**src/rtl/nvme_pl_credit_rx_if.sv**
```systemverilog
// Link-side bundle for the credit-flow receiver: push-only inbound stream,
// credit return, valid/ready outbound stream and status flags.
interface nvme_pl_credit_rx_if #(
  parameter int WIDTH = 128
);
  logic             valid_in;
  logic [WIDTH-1:0] data_in;
  logic             credit_out;
  logic             valid_out;
  logic [WIDTH-1:0] data_out;
  logic             ready_in;
  logic             init_done;
  logic             error_out;

  // receiver side
  modport master (
    input  valid_in, data_in, ready_in,
    output credit_out, valid_out, data_out, init_done, error_out
  );

  // sender/consumer side
  modport slave (
    output valid_in, data_in, ready_in,
    input  credit_out, valid_out, data_out, init_done, error_out
  );
endinterface

```
**src/rtl/nvme_pl_credit_rx.sv**
```systemverilog
// Credit-flow link receiver: push-only stream into a FWFT FIFO, one credit pulse per freed entry.
// Optional overflow/protocol checking enabled by defining NVME_PL_CREDIT_RX_CHK_EN.
//
// state   | meaning
// ST_INIT | issuing the DEPTH initial credits after reset
// ST_RUN  | all initial credits issued; terminal until reset
module nvme_pl_credit_rx #(
  parameter int WIDTH = 128,
  parameter int DEPTH = 8
) (
  input  logic                 clk,
  input  logic                 reset_n,
  nvme_pl_credit_rx_if.master  bus
);
  localparam int            AW      = $clog2(DEPTH);
  localparam logic [AW:0]   DEPTH_C = (AW+1)'(DEPTH);

  typedef enum logic [1:0] {
    ST_INIT = 2'd0,
    ST_RUN  = 2'd1
  } state_e;

  logic [WIDTH-1:0] mem_q [DEPTH];
  logic [AW:0]      wr_ptr_q, wr_ptr_d;
  logic [AW:0]      rd_ptr_q, rd_ptr_d;
  logic [AW:0]      pend_q, pend_d;
  logic [AW:0]      init_cnt_q, init_cnt_d;
  logic             credit_q, credit_d;
  state_e           state_q, state_d;
  logic             empty, full, push, pop, wr_en, emit;

  assign empty = (wr_ptr_q == rd_ptr_q);
  assign full  = (wr_ptr_q[AW-1:0] == rd_ptr_q[AW-1:0]) && (wr_ptr_q[AW] != rd_ptr_q[AW]);
  assign push  = bus.valid_in;
  assign pop   = !empty && bus.ready_in;
  assign emit  = (pend_q != '0);

`ifdef NVME_PL_CREDIT_RX_CHK_EN
  logic err_q, err_d, ovf;
  // second term: sender pushed while every credit is still held here
  assign ovf   = push && (full || ((pend_q == DEPTH_C) && empty));
  assign wr_en = push && !full;
  assign err_d = err_q || ovf;

  always_ff @(posedge clk or negedge reset_n) begin
    if (!reset_n) err_q <= 1'b0;
    else          err_q <= err_d;
  end

  assign bus.error_out = err_q;
`else
  assign wr_en         = push;
  assign bus.error_out = 1'b0;
`endif

  assign wr_ptr_d = wr_ptr_q + (AW+1)'(wr_en);
  assign rd_ptr_d = rd_ptr_q + (AW+1)'(pop);
  assign pend_d   = pend_q - (AW+1)'(emit) + (AW+1)'(pop);
  assign credit_d = emit;

  always_ff @(posedge clk) begin
    if (wr_en) mem_q[wr_ptr_q[AW-1:0]] <= bus.data_in;
  end

  always_ff @(posedge clk or negedge reset_n) begin
    if (!reset_n) begin
      wr_ptr_q   <= '0;
      rd_ptr_q   <= '0;
      pend_q     <= DEPTH_C;
      credit_q   <= 1'b0;
      init_cnt_q <= '0;
      state_q    <= ST_INIT;
    end else begin
      wr_ptr_q   <= wr_ptr_d;
      rd_ptr_q   <= rd_ptr_d;
      pend_q     <= pend_d;
      credit_q   <= credit_d;
      init_cnt_q <= init_cnt_d;
      state_q    <= state_d;
    end
  end

  // Counts every emitted credit while in INIT, so pop credits queued early also count.
  always_comb begin
    state_d    = state_q;
    init_cnt_d = init_cnt_q;
    case (state_q)
      ST_INIT: begin
        if (init_cnt_q == DEPTH_C) state_d = ST_RUN;
        else                       init_cnt_d = init_cnt_q + (AW+1)'(emit);
      end
      ST_RUN:  state_d = ST_RUN;
      default: state_d = ST_INIT;
    endcase
  end

  assign bus.credit_out = credit_q;
  assign bus.valid_out  = !empty;
  assign bus.data_out   = mem_q[rd_ptr_q[AW-1:0]];
  assign bus.init_done  = (state_q == ST_RUN);
endmodule

```
**src/flat_wrapper.sv**
```systemverilog
// flat-port wrapper written by rule: the top's interface ports become plain ports
module nvme_pl_credit_rx_flat 
#(
  parameter int WIDTH = 128,
  parameter int DEPTH = 8
)
  (clk, reset_n, bus_valid_in, bus_data_in, bus_ready_in, bus_credit_out, bus_valid_out, bus_data_out, bus_init_done, bus_error_out);
  nvme_pl_credit_rx_if #(.WIDTH(WIDTH)) bus_i ();
  input  logic clk;
  input  logic reset_n;
  input wire logic [$bits(bus_i.valid_in)-1:0] bus_valid_in;
  input wire logic [$bits(bus_i.data_in)-1:0] bus_data_in;
  input wire logic [$bits(bus_i.ready_in)-1:0] bus_ready_in;
  output wire logic [$bits(bus_i.credit_out)-1:0] bus_credit_out;
  output wire logic [$bits(bus_i.valid_out)-1:0] bus_valid_out;
  output wire logic [$bits(bus_i.data_out)-1:0] bus_data_out;
  output wire logic [$bits(bus_i.init_done)-1:0] bus_init_done;
  output wire logic [$bits(bus_i.error_out)-1:0] bus_error_out;
  assign bus_i.valid_in = bus_valid_in;
  assign bus_i.data_in = bus_data_in;
  assign bus_i.ready_in = bus_ready_in;
  assign bus_credit_out = bus_i.credit_out;
  assign bus_valid_out = bus_i.valid_out;
  assign bus_data_out = bus_i.data_out;
  assign bus_init_done = bus_i.init_done;
  assign bus_error_out = bus_i.error_out;
  nvme_pl_credit_rx #(.WIDTH(WIDTH), .DEPTH(DEPTH)) u_core (.clk(clk), .reset_n(reset_n), .bus(bus_i));
endmodule
```
**config.mk**
```make
export PLATFORM = asap7
export DESIGN_NAME = nvme_pl_credit_rx_flat
export DESIGN_NICKNAME = d
export VERILOG_FILES = /design/src/rtl/nvme_pl_credit_rx_if.sv /design/src/rtl/nvme_pl_credit_rx.sv /design/src/flat_wrapper.sv
export SDC_FILE = /design/constraint.sdc
export NUM_CORES = 1
export LEC_CHECK = 0
export BUFFER_PORTS_ARGS = -buffer_cell BUFx2_ASAP7_75t_R
export CAP_MARGIN = 30
export CORE_ASPECT_RATIO = 1.2
export CORE_MARGIN = 1
export CORE_UTILIZATION = 55
export CORNER = BC
export DETAILED_ROUTE_END_ITERATION = 8
export PLACE_DENSITY = 0.85
export SKIP_CTS_REPAIR_TIMING = 1
export SYNTH_ARGS = -nofsm -noshare
export SYNTH_HDL_FRONTEND = slang
export SYNTH_SLANG_ARGS = --single-unit
```
**constraint.sdc**
```tcl
# times in ps, capacitances in fF
create_clock -name clk -period 340 [get_ports clk]
set_input_delay 68 -clock clk [delete_from_list [all_inputs] [get_ports clk]]
set_output_delay 68 -clock clk [all_outputs]
set_load 2 [all_outputs]
```
==> impl_metrics.env, run 1 <==
export IMPL_grt_pass1_wl_um=22400
export IMPL_maxCapViolCount=0
export IMPL_seq_area_sq_um=305
export IMPL_m4_wirelength_um=2140
export IMPL_clk_pin_slew_worst_paths_ps=22
export IMPL_grt_max_degree=130
export IMPL_routabilityCongestion=0.562
export IMPL_power_internal_w=0.0190
export IMPL_diodes=0
export IMPL_viasPerCell=8.06
export IMPL_cts_made_buffers=51
export IMPL_n_fill_cell=5771
export IMPL_die_h_um=40.8
export IMPL_routed_via_count=47900
export IMPL_tritoncts="built"
export IMPL_finalCritPeriodShare_pct=113
export IMPL_chipWidth_um=34.3
export IMPL_setup_viol=128
export IMPL_cts_buffer_depth=3
export IMPL_drtPass1Iterations=4
export IMPL_synth_area_per_cell_sq_um=0.128
export IMPL_port_buffer_count=262
export IMPL_ys_seq_elements=1042
export IMPL_first_global_vias=42100
export IMPL_netlist_area_sq_um=691
export IMPL_outcome="complete, but fails checks"
export IMPL_critPathMaxFanout=34
export IMPL_rsz0062_at_grt="yes"
export IMPL_wl_um=15400
export IMPL_worstPathRequired_ps=272
export IMPL_p_leak_nw=459
export IMPL_fin_crit_ps=383
export IMPL_wl_per_cell_um=2.58
export IMPL_coreArea_sq_um=1250
export IMPL_drive_above_1_share_pct=23.8
export IMPL_nNetsFinal=5681
export IMPL_p_per_area_nw_per_um2=39100
export IMPL_path_class="reg -> out"
export IMPL_dp_hpwl_um=9370
export IMPL_instances_no_fill=5950
export IMPL_ys_warn_count=1
export IMPL_clockPowerShare_pct=12.2
export IMPL_cts_root_buffer="BUFx8"
export IMPL_dpl_cell_count=5750
export IMPL_finClkSkew_ps=8.92
export IMPL_timing_hold_violations_final=0
export IMPL_p_comb_share_pct=50.6
export IMPL_start_util_pct=55.4
export IMPL_violations="negative setup slack"
export IMPL_area_growth_pct=8.17
export IMPL_fmax_mhz=2610
export IMPL_worst_pin_slew_ps=242
export IMPL_slowest_stage="DFFASRHQNx1"
export IMPL_io_pins=264
export IMPL_switchingPower_w=0.0103
export IMPL_clk_latency_ps=83
export IMPL_htree_levels=2
export IMPL_ant_nets=0
export IMPL_setup_slack_ps=-43.5
export IMPL_clock_sinks=1042
export IMPL_drc=0
export IMPL_cp_common_cell="BUFx12f"
export IMPL_dr_wl_m3_um=7240
export IMPL_whs_ps=3.07
export IMPL_reg2reg_slack_ps=73
export IMPL_swShare_pct=35.1
export IMPL_start_kind="flip-flop"
export IMPL_wl_m2_um=5550
export IMPL_grt_remaining_overflow=0
export IMPL_dieArea_sq_um=1400
export IMPL_slew_headroom_pct=24.5
export IMPL_ys_seq_area_share_pct=44.2
export IMPL_synth_cell_type_count=28
export IMPL_crit_chain="BUFx10, BUFx12f, BUFx12f, NAND2x1, OA211x2, OR3x1, OA21x2, BUFx3"
export IMPL_syn_inst=5415
export IMPL_cp_data_arrival_time_ps=315
export IMPL_drtIter0Drc=1137
export IMPL_fp_row_count=143
export IMPL_seqPwrFrac_pct=37.2
export IMPL_place_ws_ps=43.2
export IMPL_slew_viol_final=0
export IMPL_multi_input_area_sq_um=329
export IMPL_hold_class="in -> reg"
export IMPL_worst_setup_path_end_kind="output pin"
export IMPL_grt_use_total_pct=12.2
export IMPL_max_stage_delay_ps=54
export IMPL_ir_drop_uv=19000
cells by family (layout without fill, tap and decap cells):
group	count (synthesis)	after routing	share of synthesized area (%)
XOR/XNOR	13	13	0.302
buffers and inverters	863	1023	8.43
other	2	19	0.0127
AO/OA/AOI/OAI	1802	1802	25.3
AND/OR/NAND/NOR	1693	1693	21.7
flip-flops	1042	1042	44.2
flip-flops by register name (all words and copies together), names as in the netlist:
| signal | flops |
|---|---|
| u_core.state_q | 1 |
| u_core.bus.credit_out | 1 |
| u_core.pend_q | 4 |
| u_core.rd_ptr_q | 4 |
| u_core.init_cnt_q | 4 |
| u_core.wr_ptr_q | 4 |
| u_core.mem_q | 1024 |
final timing paths:
path / depth (start not counted) / endpoint / startpoint
min in group asynchronous: 3 / u_core.pend_q[3] / reset_n
worst max register to register: 5 / u_core.mem_q[1][74] / u_core.wr_ptr_q[0]
worst min register to register: 1 / u_core.state_q[0] / u_core.state_q[0]
worst max-delay path: 8 / bus_data_out[79] / u_core.rd_ptr_q[0]
worst min-delay path: 2 / u_core.mem_q[1][41] / bus_data_in[41]
max in group asynchronous: 4 / u_core.pend_q[2] / reset_n
routing by layer:
metal  GRT usage, %  part of all wire [%]  up-vias
M4             3.03                    14      278
M1                -                     -    18300
M7                0                 0.065        -
M6                0                 0.026        4
M2             30.2                    36    25900
M3             24.1                    47     3480
M5             2.20                   2.8        8
worst max-delay path, delay by kind of cell (launching register included):
kind	cells	cell delay (ps)
buffers and inverters	4	78
flip-flops	1	54
AO/OA/AOI/OAI	2	42
AND/OR/NAND/NOR	2	30
cells in the mapped netlist (all sizes together):
cell type | count | area (sq um)
AND4 | 132 | 13.5
NOR2 | 897 | 78.5
AO21 | 1152 | 101
OR3 | 130 | 11.4
XOR2 | 6 | 0.962
DFFASRHQN | 18 | 6.82
AO32 | 1 | 0.117
OR4 | 4 | 0.408
OA211 | 384 | 44.8
NAND2 | 390 | 34.1
OAI21 | 129 | 15.0
TIEHI | 1 | 0.0437
AOI21 | 1 | 0.117
INV | 402 | 17.6
OA21 | 134 | 13.7
XNOR2 | 7 | 1.12
TIELO | 1 | 0.0437
BUF | 461 | 40.6
DFFHQN | 1024 | 299
AND2 | 5 | 0.437
AO22 | 1 | 0.131
AND3 | 7 | 0.612
OR2 | 128 | 11.2
per-stage QoR:
step	power, W	setup TNS, ps	util [%]	instance area, sq um
floorplan	0.0225	0	-	691
global placement	0.0244	0	56.1	700
detailed placement	0.0245	0	56.1	700
CTS	0.0280	-4959	58.1	724
global route	0.0300	-5444	59.9	747
finish	0.0292	-4053	59.9	747
layout by cell type (no fill, tap or decap), types with 18 or more instances in the layout:
cell type       n
AND4x1        129
OR2x2         128
AO21x1       1149
TIEHIx1        18
OA21x2        134
BUFx6f         80
INVx1         398
BUFx16f        59
NAND2x2        32
OA211x2       384
BUFx12f        34
OAI21x1       129
DFFHQNx1     1024
DFFASRHQNx1    18
BUFx2         228
NOR2x1        896
BUFx3         145
OR3x1         130
NAND2x1       358
area by class of cell:
type,count,area share [%]
well taps,358,1.40
clock buffers,76,2.91
repair buffers,525,7.84
inverters,402,2.39
tie cells,19,0.111
multi-input cells,3508,44.1
flip-flops and latches,1042,40.9
clock inverters,20,0.375
power by group through the flow:
stage / registers [W] / logic (W) / clock network (W)
final: 0.0109 / 0.0148 / 0.00357
after global routing: 0.0110 / 0.0154 / 0.00368
after CTS: 0.0108 / 0.0136 / 0.00357
after detailed placement: 0.0110 / 0.0135 / 0
after global placement: 0.0110 / 0.0134 / 0
after floorplan: 0.0108 / 0.0117 / 0
(Power assumes the default switching activity.)
==> run 2: changes to the inputs <==
==> constraint.sdc (replaced) <==
# times in ps, capacitances in fF
create_clock -name clk -period 411 [get_ports clk]
set_input_delay 82.2 -clock clk [delete_from_list [all_inputs] [get_ports clk]]
set_output_delay 82.2 -clock clk [all_outputs]
set_load 2 [all_outputs]
==> impl_metrics.env, run 2 (synthesis results as in run 1) <==
export IMPL_start_kind="flip-flop"
export IMPL_setup_slack_ps=-26.5
export IMPL_rsz0062_at_grt="yes"
export IMPL_hold_class="in -> reg"
export IMPL_power_w=0.0232
export IMPL_cts_buffer_depth=3
export IMPL_fin_crit_ps=438
export IMPL_chipWidth_um=34.3
export IMPL_fp_row_count=143
export IMPL_layout_common_cells="AO21x1, DFFHQNx1, NOR2x1, INVx1, OA211x2"
export IMPL_seqPwrFrac_pct=38.8
export IMPL_maxCapViolCount=0
export IMPL_first_global_vias=41900
export IMPL_nNetsFinal=5563
export IMPL_timing_hold_violations_final=0
export IMPL_ir_drop_uv=14200
export IMPL_clk_latency_ps=83
export IMPL_worst_pin_slew_ps=253
export IMPL_p_leak_nw=436
export IMPL_dpl_instance_area_sq_um=696
export IMPL_p_per_area_nw_per_um2=32000
export IMPL_viasPerCell=8.05
export IMPL_critPathMaxFanout=76
export IMPL_tritoncts="built"
export IMPL_grt_remaining_overflow=0
export IMPL_die_h_um=40.8
export IMPL_cp_top_family="buffers and inverters"
export IMPL_cts_made_buffers=51
export IMPL_power_internal_w=0.0150
export IMPL_dp_hpwl_um=9110
export IMPL_drive_above_1_share_pct=21.8
export IMPL_switchingPower_w=0.00818
export IMPL_dpl_cell_count=5727
export IMPL_final_common_cell="AO21x1"
export IMPL_wl_per_cell_um=2.52
export IMPL_grt_use_total_pct=12.2
export IMPL_crit_buf_inv=4
export IMPL_clock_sinks=1042
export IMPL_final_cell_area_sq_um=724
export IMPL_finClkSkew_ps=9.38
export IMPL_cp_data_arrival_time_ps=355
export IMPL_max_stage_delay_ps=54
export IMPL_io_pins=264
export IMPL_grt_max_degree=130
export IMPL_drc=0
export IMPL_slew_viol_final=0
export IMPL_clk_pin_slew_worst_paths_ps=22
export IMPL_path_class="reg -> out"
export IMPL_area_growth_pct=4.84
export IMPL_largest_register_ffs=1024
export IMPL_drtIter0Drc=1297
export IMPL_worst_setup_path_end_kind="output pin"
export IMPL_worstPathRequired_ps=329
export IMPL_start_util_pct=55.4
export IMPL_swShare_pct=35.3
export IMPL_slowest_stage="DFFASRHQNx1"
export IMPL_slew_headroom_pct=21.0
export IMPL_fmax_mhz=2290
export IMPL_grt_pass1_wl_um=22500
export IMPL_instances_no_fill=5831
export IMPL_routabilityCongestion=0.553
export IMPL_clockPowerShare_pct=12.3
export IMPL_n_fill_cell=5921
export IMPL_cts_root_buffer="BUFx8"
export IMPL_crit_chain="BUFx10, BUFx3, BUFx12f, NAND2x1, OA211x2, AO21x1, OA21x2, BUFx2"
export IMPL_outcome="complete, but fails checks"
export IMPL_setup_viol=54
export IMPL_drtPass1Iterations=5
export IMPL_htree_levels=2
export IMPL_diodes=0
export IMPL_p_comb_share_pct=48.9
export IMPL_ant_nets=0
export IMPL_port_buffer_count=262
export IMPL_violations="negative setup slack"
export IMPL_dieArea_sq_um=1400
export IMPL_routed_via_count=46900
export IMPL_wl_um=14700
export IMPL_coreArea_sq_um=1250
export IMPL_finalCritPeriodShare_pct=106
## run 2: path summary, 6_finish.rpt
path / from / to / slack (ps) / cells after the start
min in group asynchronous: reset_n / u_core.pend_q[0] / 17 / 2
max in group asynchronous: reset_n / u_core.pend_q[3] / 356 / 2
worst min-delay path: bus_data_in[107] / u_core.mem_q[6][107] / 16 / 2
worst max register to register: u_core.wr_ptr_q[0] / u_core.mem_q[7][71] / 118 / 5
worst min register to register: u_core.state_q[0] / u_core.state_q[0] / 41 / 1
worst max-delay path: u_core.rd_ptr_q[0] / bus_data_out[9] / -27 / 8
## run 2: power groups by stage
stage	Clock [W]	Combinational (W)	Sequential [W]
6_report	0.00285	0.0113	0.00898
5_1_grt	0.00295	0.0118	0.00908
4_1_cts	0.00286	0.0111	0.00898
3_5_place_dp	0	0.0111	0.00911
3_3_place_gp	0	0.0110	0.00908
2_1_floorplan	0	0.00964	0.00896
## run 2: area by class of cell
cell class | instances | area (sq um) | share of cell area, %
Inverter | 402 | 18.0 | 2.48
Sequential cell | 1042 | 305 | 42.2
Tie cell | 19 | 0.831 | 0.115
Timing Repair Buffer | 407 | 37.6 | 5.20
Multi-Input combinational cell | 3508 | 328 | 45.4
Clock inverter | 13 | 2.03 | 0.280
Clock buffer | 82 | 21.3 | 2.94
Tap cell | 358 | 10.4 | 1.44
## run 2: layer usage
metal	vias to the layer above	wire length (um)	track usage, %
M1	18000	-	-
M4	214	1880	3.01
M3	3136	6930	24.3
M5	2	385	2.19
M2	25500	5490	29.9
M6	0	1	0
M7	-	0	0
## run 2: through the flow
| stage | setup TNS (ps) | hold WS [ps] | worst slack, ps | util (%) |
|---|---|---|---|---|
| after global routing | -443 | 11.5 | -16.1 | 58.1 |
| after floorplan | 0 | 37.9 | 159 | - |
| after global placement | 0 | 39.2 | 74.8 | 55.8 |
| final | -519 | 15.6 | -26.5 | 58.1 |
| after detailed placement | 0 | 39.8 | 83.6 | 55.8 |
| after CTS | -208 | -0.660 | -10.6 | 57.7 |
==> run 3: changes to the inputs <==
--- a/config.mk
+++ b/config.mk
@@ -13,6 +13,7 @@
 export CORNER = BC
 export DETAILED_ROUTE_END_ITERATION = 8
 export PLACE_DENSITY = 0.85
+export SETUP_SLACK_MARGIN = 30.0
 export SKIP_CTS_REPAIR_TIMING = 1
 export SYNTH_ARGS = -nofsm -noshare
 export SYNTH_HDL_FRONTEND = slang
==> impl_metrics.env, run 3 (synthesis results as in run 1) <==
export IMPL_outcome="complete, but fails checks"
export IMPL_violations="max-slew violations, negative setup slack"
export IMPL_fmax_mhz=2370
export IMPL_worstPathRequired_ps=329
export IMPL_drc=0
export IMPL_wl_m2_um=5590
export IMPL_layout_common_cells="AO21x1, DFFHQNx1, NOR2x1, INVx1, OA211x2"
export IMPL_setup_viol=24
export IMPL_first_global_vias=41900
export IMPL_viasPerCell=8.10
export IMPL_ant_nets=0
export IMPL_cp_data_arrival_time_ps=340
export IMPL_critPathMaxFanout=79
export IMPL_drive_above_1_share_pct=22.8
export IMPL_nNetsFinal=5609
export IMPL_clk_pin_slew_worst_paths_ps=18
export IMPL_tritoncts="built"
export IMPL_io_pins=264
export IMPL_setup_worst_path_start="u_core.rd_ptr_q[2]"
export IMPL_dieArea_sq_um=1400
export IMPL_slew_headroom_pct=-3.33
export IMPL_rsz0062_at_grt="yes"
export IMPL_worst_pin_slew_ps=331
export IMPL_cp_endpoint="bus_data_out[76]"
export IMPL_coreArea_sq_um=1250
export IMPL_wl_um=15400
export IMPL_r2r_end="u_core.mem_q[7][78]"
export IMPL_port_buffer_count=262
export IMPL_dr_wl_m3_um=7260
export IMPL_routed_via_count=47600
export IMPL_cts_buffer_depth=3
export IMPL_final_common_cell="AO21x1"
export IMPL_wl_per_cell_um=2.62
export IMPL_drtIter0Drc=1216
export IMPL_p_leak_nw=449
export IMPL_die_h_um=40.8
export IMPL_path_class="reg -> out"
export IMPL_grt_pass1_wl_um=22500
export IMPL_chipWidth_um=34.3
export IMPL_dp_hpwl_um=9110
export IMPL_grt_max_degree=130
export IMPL_reg2reg_slack_ps=119
export IMPL_start_util_pct=55.4
export IMPL_finClkSkew_ps=9.08
export IMPL_crit_chain="BUFx6f, OA21x2, BUFx2"
export IMPL_fin_crit_ps=422
export IMPL_drtPass1Iterations=5
export IMPL_start_kind="flip-flop"
export IMPL_clock_sinks=1042
export IMPL_routabilityCongestion=0.553
export IMPL_max_stage_delay_ps=58
export IMPL_area_growth_pct=6.57
export IMPL_fp_row_count=143
export IMPL_cts_made_buffers=51
export IMPL_tns_ps=-139
export IMPL_worst_setup_path_end_kind="output pin"
export IMPL_hold_class="in -> reg"
export IMPL_ir_drop_uv=14300
export IMPL_clk_latency_ps=83
export IMPL_largest_register_ffs=1024
export IMPL_r2r_worst_path_cells=5
export IMPL_grt_remaining_overflow=0
export IMPL_whs_ps=15.9
export IMPL_diodes=0
export IMPL_p_per_area_nw_per_um2=32300
export IMPL_htree_levels=2
export IMPL_setup_slack_ps=-11.3
export IMPL_timing_hold_violations_final=0
export IMPL_m4_wirelength_um=2140
export IMPL_grt_use_total_pct=12.2
export IMPL_slew_viol_final=21
export IMPL_finalCritPeriodShare_pct=103
export IMPL_maxCapViolCount=0
export IMPL_power_w=0.0238
export IMPL_cts_root_buffer="BUFx8"
export IMPL_slowest_stage="DFFASRHQNx1"
export IMPL_timing_rr_start="u_core.wr_ptr_q[1]"
==> run 3: changes by cell type in the layout (fill, tap and decap cells not counted) <==
cell,previous run,this run
BUFx10,1,6
BUFx12f,9,24
BUFx16f,51,58
BUFx2,270,242
BUFx3,77,93
BUFx4,0,5
BUFx4f,12,17
BUFx6f,47,67
BUFx8,7,8
NAND2x1,374,353
NAND2x2,16,37
==> run 3: layout make-up <==
type                            instances  area (sq um)
Clock inverter                         13          2.03
Multi-Input combinational cell       3508           330
Inverter                              402          18.0
Timing Repair Buffer                  453          48.4
Tie cell                               19         0.831
Clock buffer                           82          21.3
Tap cell                              358          10.4
Fill cell                            5813           511
Sequential cell                      1042           305
==> run 3: power by group <==
| group | internal, W | switching [W] |
|---|---|---|
| Clock | 0.00148 | 0.00137 |
| Sequential | 0.00750 | 0.00151 |
| Combinational | 0.00638 | 0.00551 |
| Total | 0.0154 | 0.00839 |
==> run 3: layer usage <==
metal  GRT usage [%]  part of all wire [%]  vias to the layer above
M1                 -                     -                    18100
M4              3.01                    14                      216
M2              29.9                    36                    25800
M7                 0                     0                        -
M6                 0                     0                        0
M3              24.3                    47                     3443
M5              2.19                   2.5                        0
==> run 3: worst max-delay path, delay by kind of cell, from the launching register on <==
kind / cells / cell delay [ps]
compound gates: 1 / 50
buf+inv: 2 / 44
flops: 1 / 58
==> run 3: how the worst min path moves through the flow <==
| stage | depth (start not counted) | to | slack, ps | from |
|---|---|---|---|---|
| 4_1_cts | 1 | u_core.pend_q[0] | -0.7 | reset_n |
| 5_1_grt | 2 | u_core.pend_q[0] | 11 | reset_n |
| 6_report | 2 | u_core.mem_q[0][41] | 16 | bus_data_in[41] |
| 3_3_place_gp | 1 | u_core.state_q[0] | 39 | u_core.state_q[0] |
| 3_5_place_dp | 1 | u_core.state_q[0] | 40 | u_core.state_q[0] |
| 2_1_floorplan | 1 | u_core.state_q[0] | 38 | u_core.state_q[0] |
==> run 3: metrics by stage <==
step	setup WS, ps	utilization [%]	cell area (sq um)	cells
6_report	-11.3	59.0	736	5877
3_5_place_dp	83.6	55.8	696	5727
4_1_cts	-10.6	57.7	720	5822
3_3_place_gp	74.8	55.8	696	5726
2_1_floorplan	159	-	691	5432
5_1_grt	-11.5	59.0	736	5877
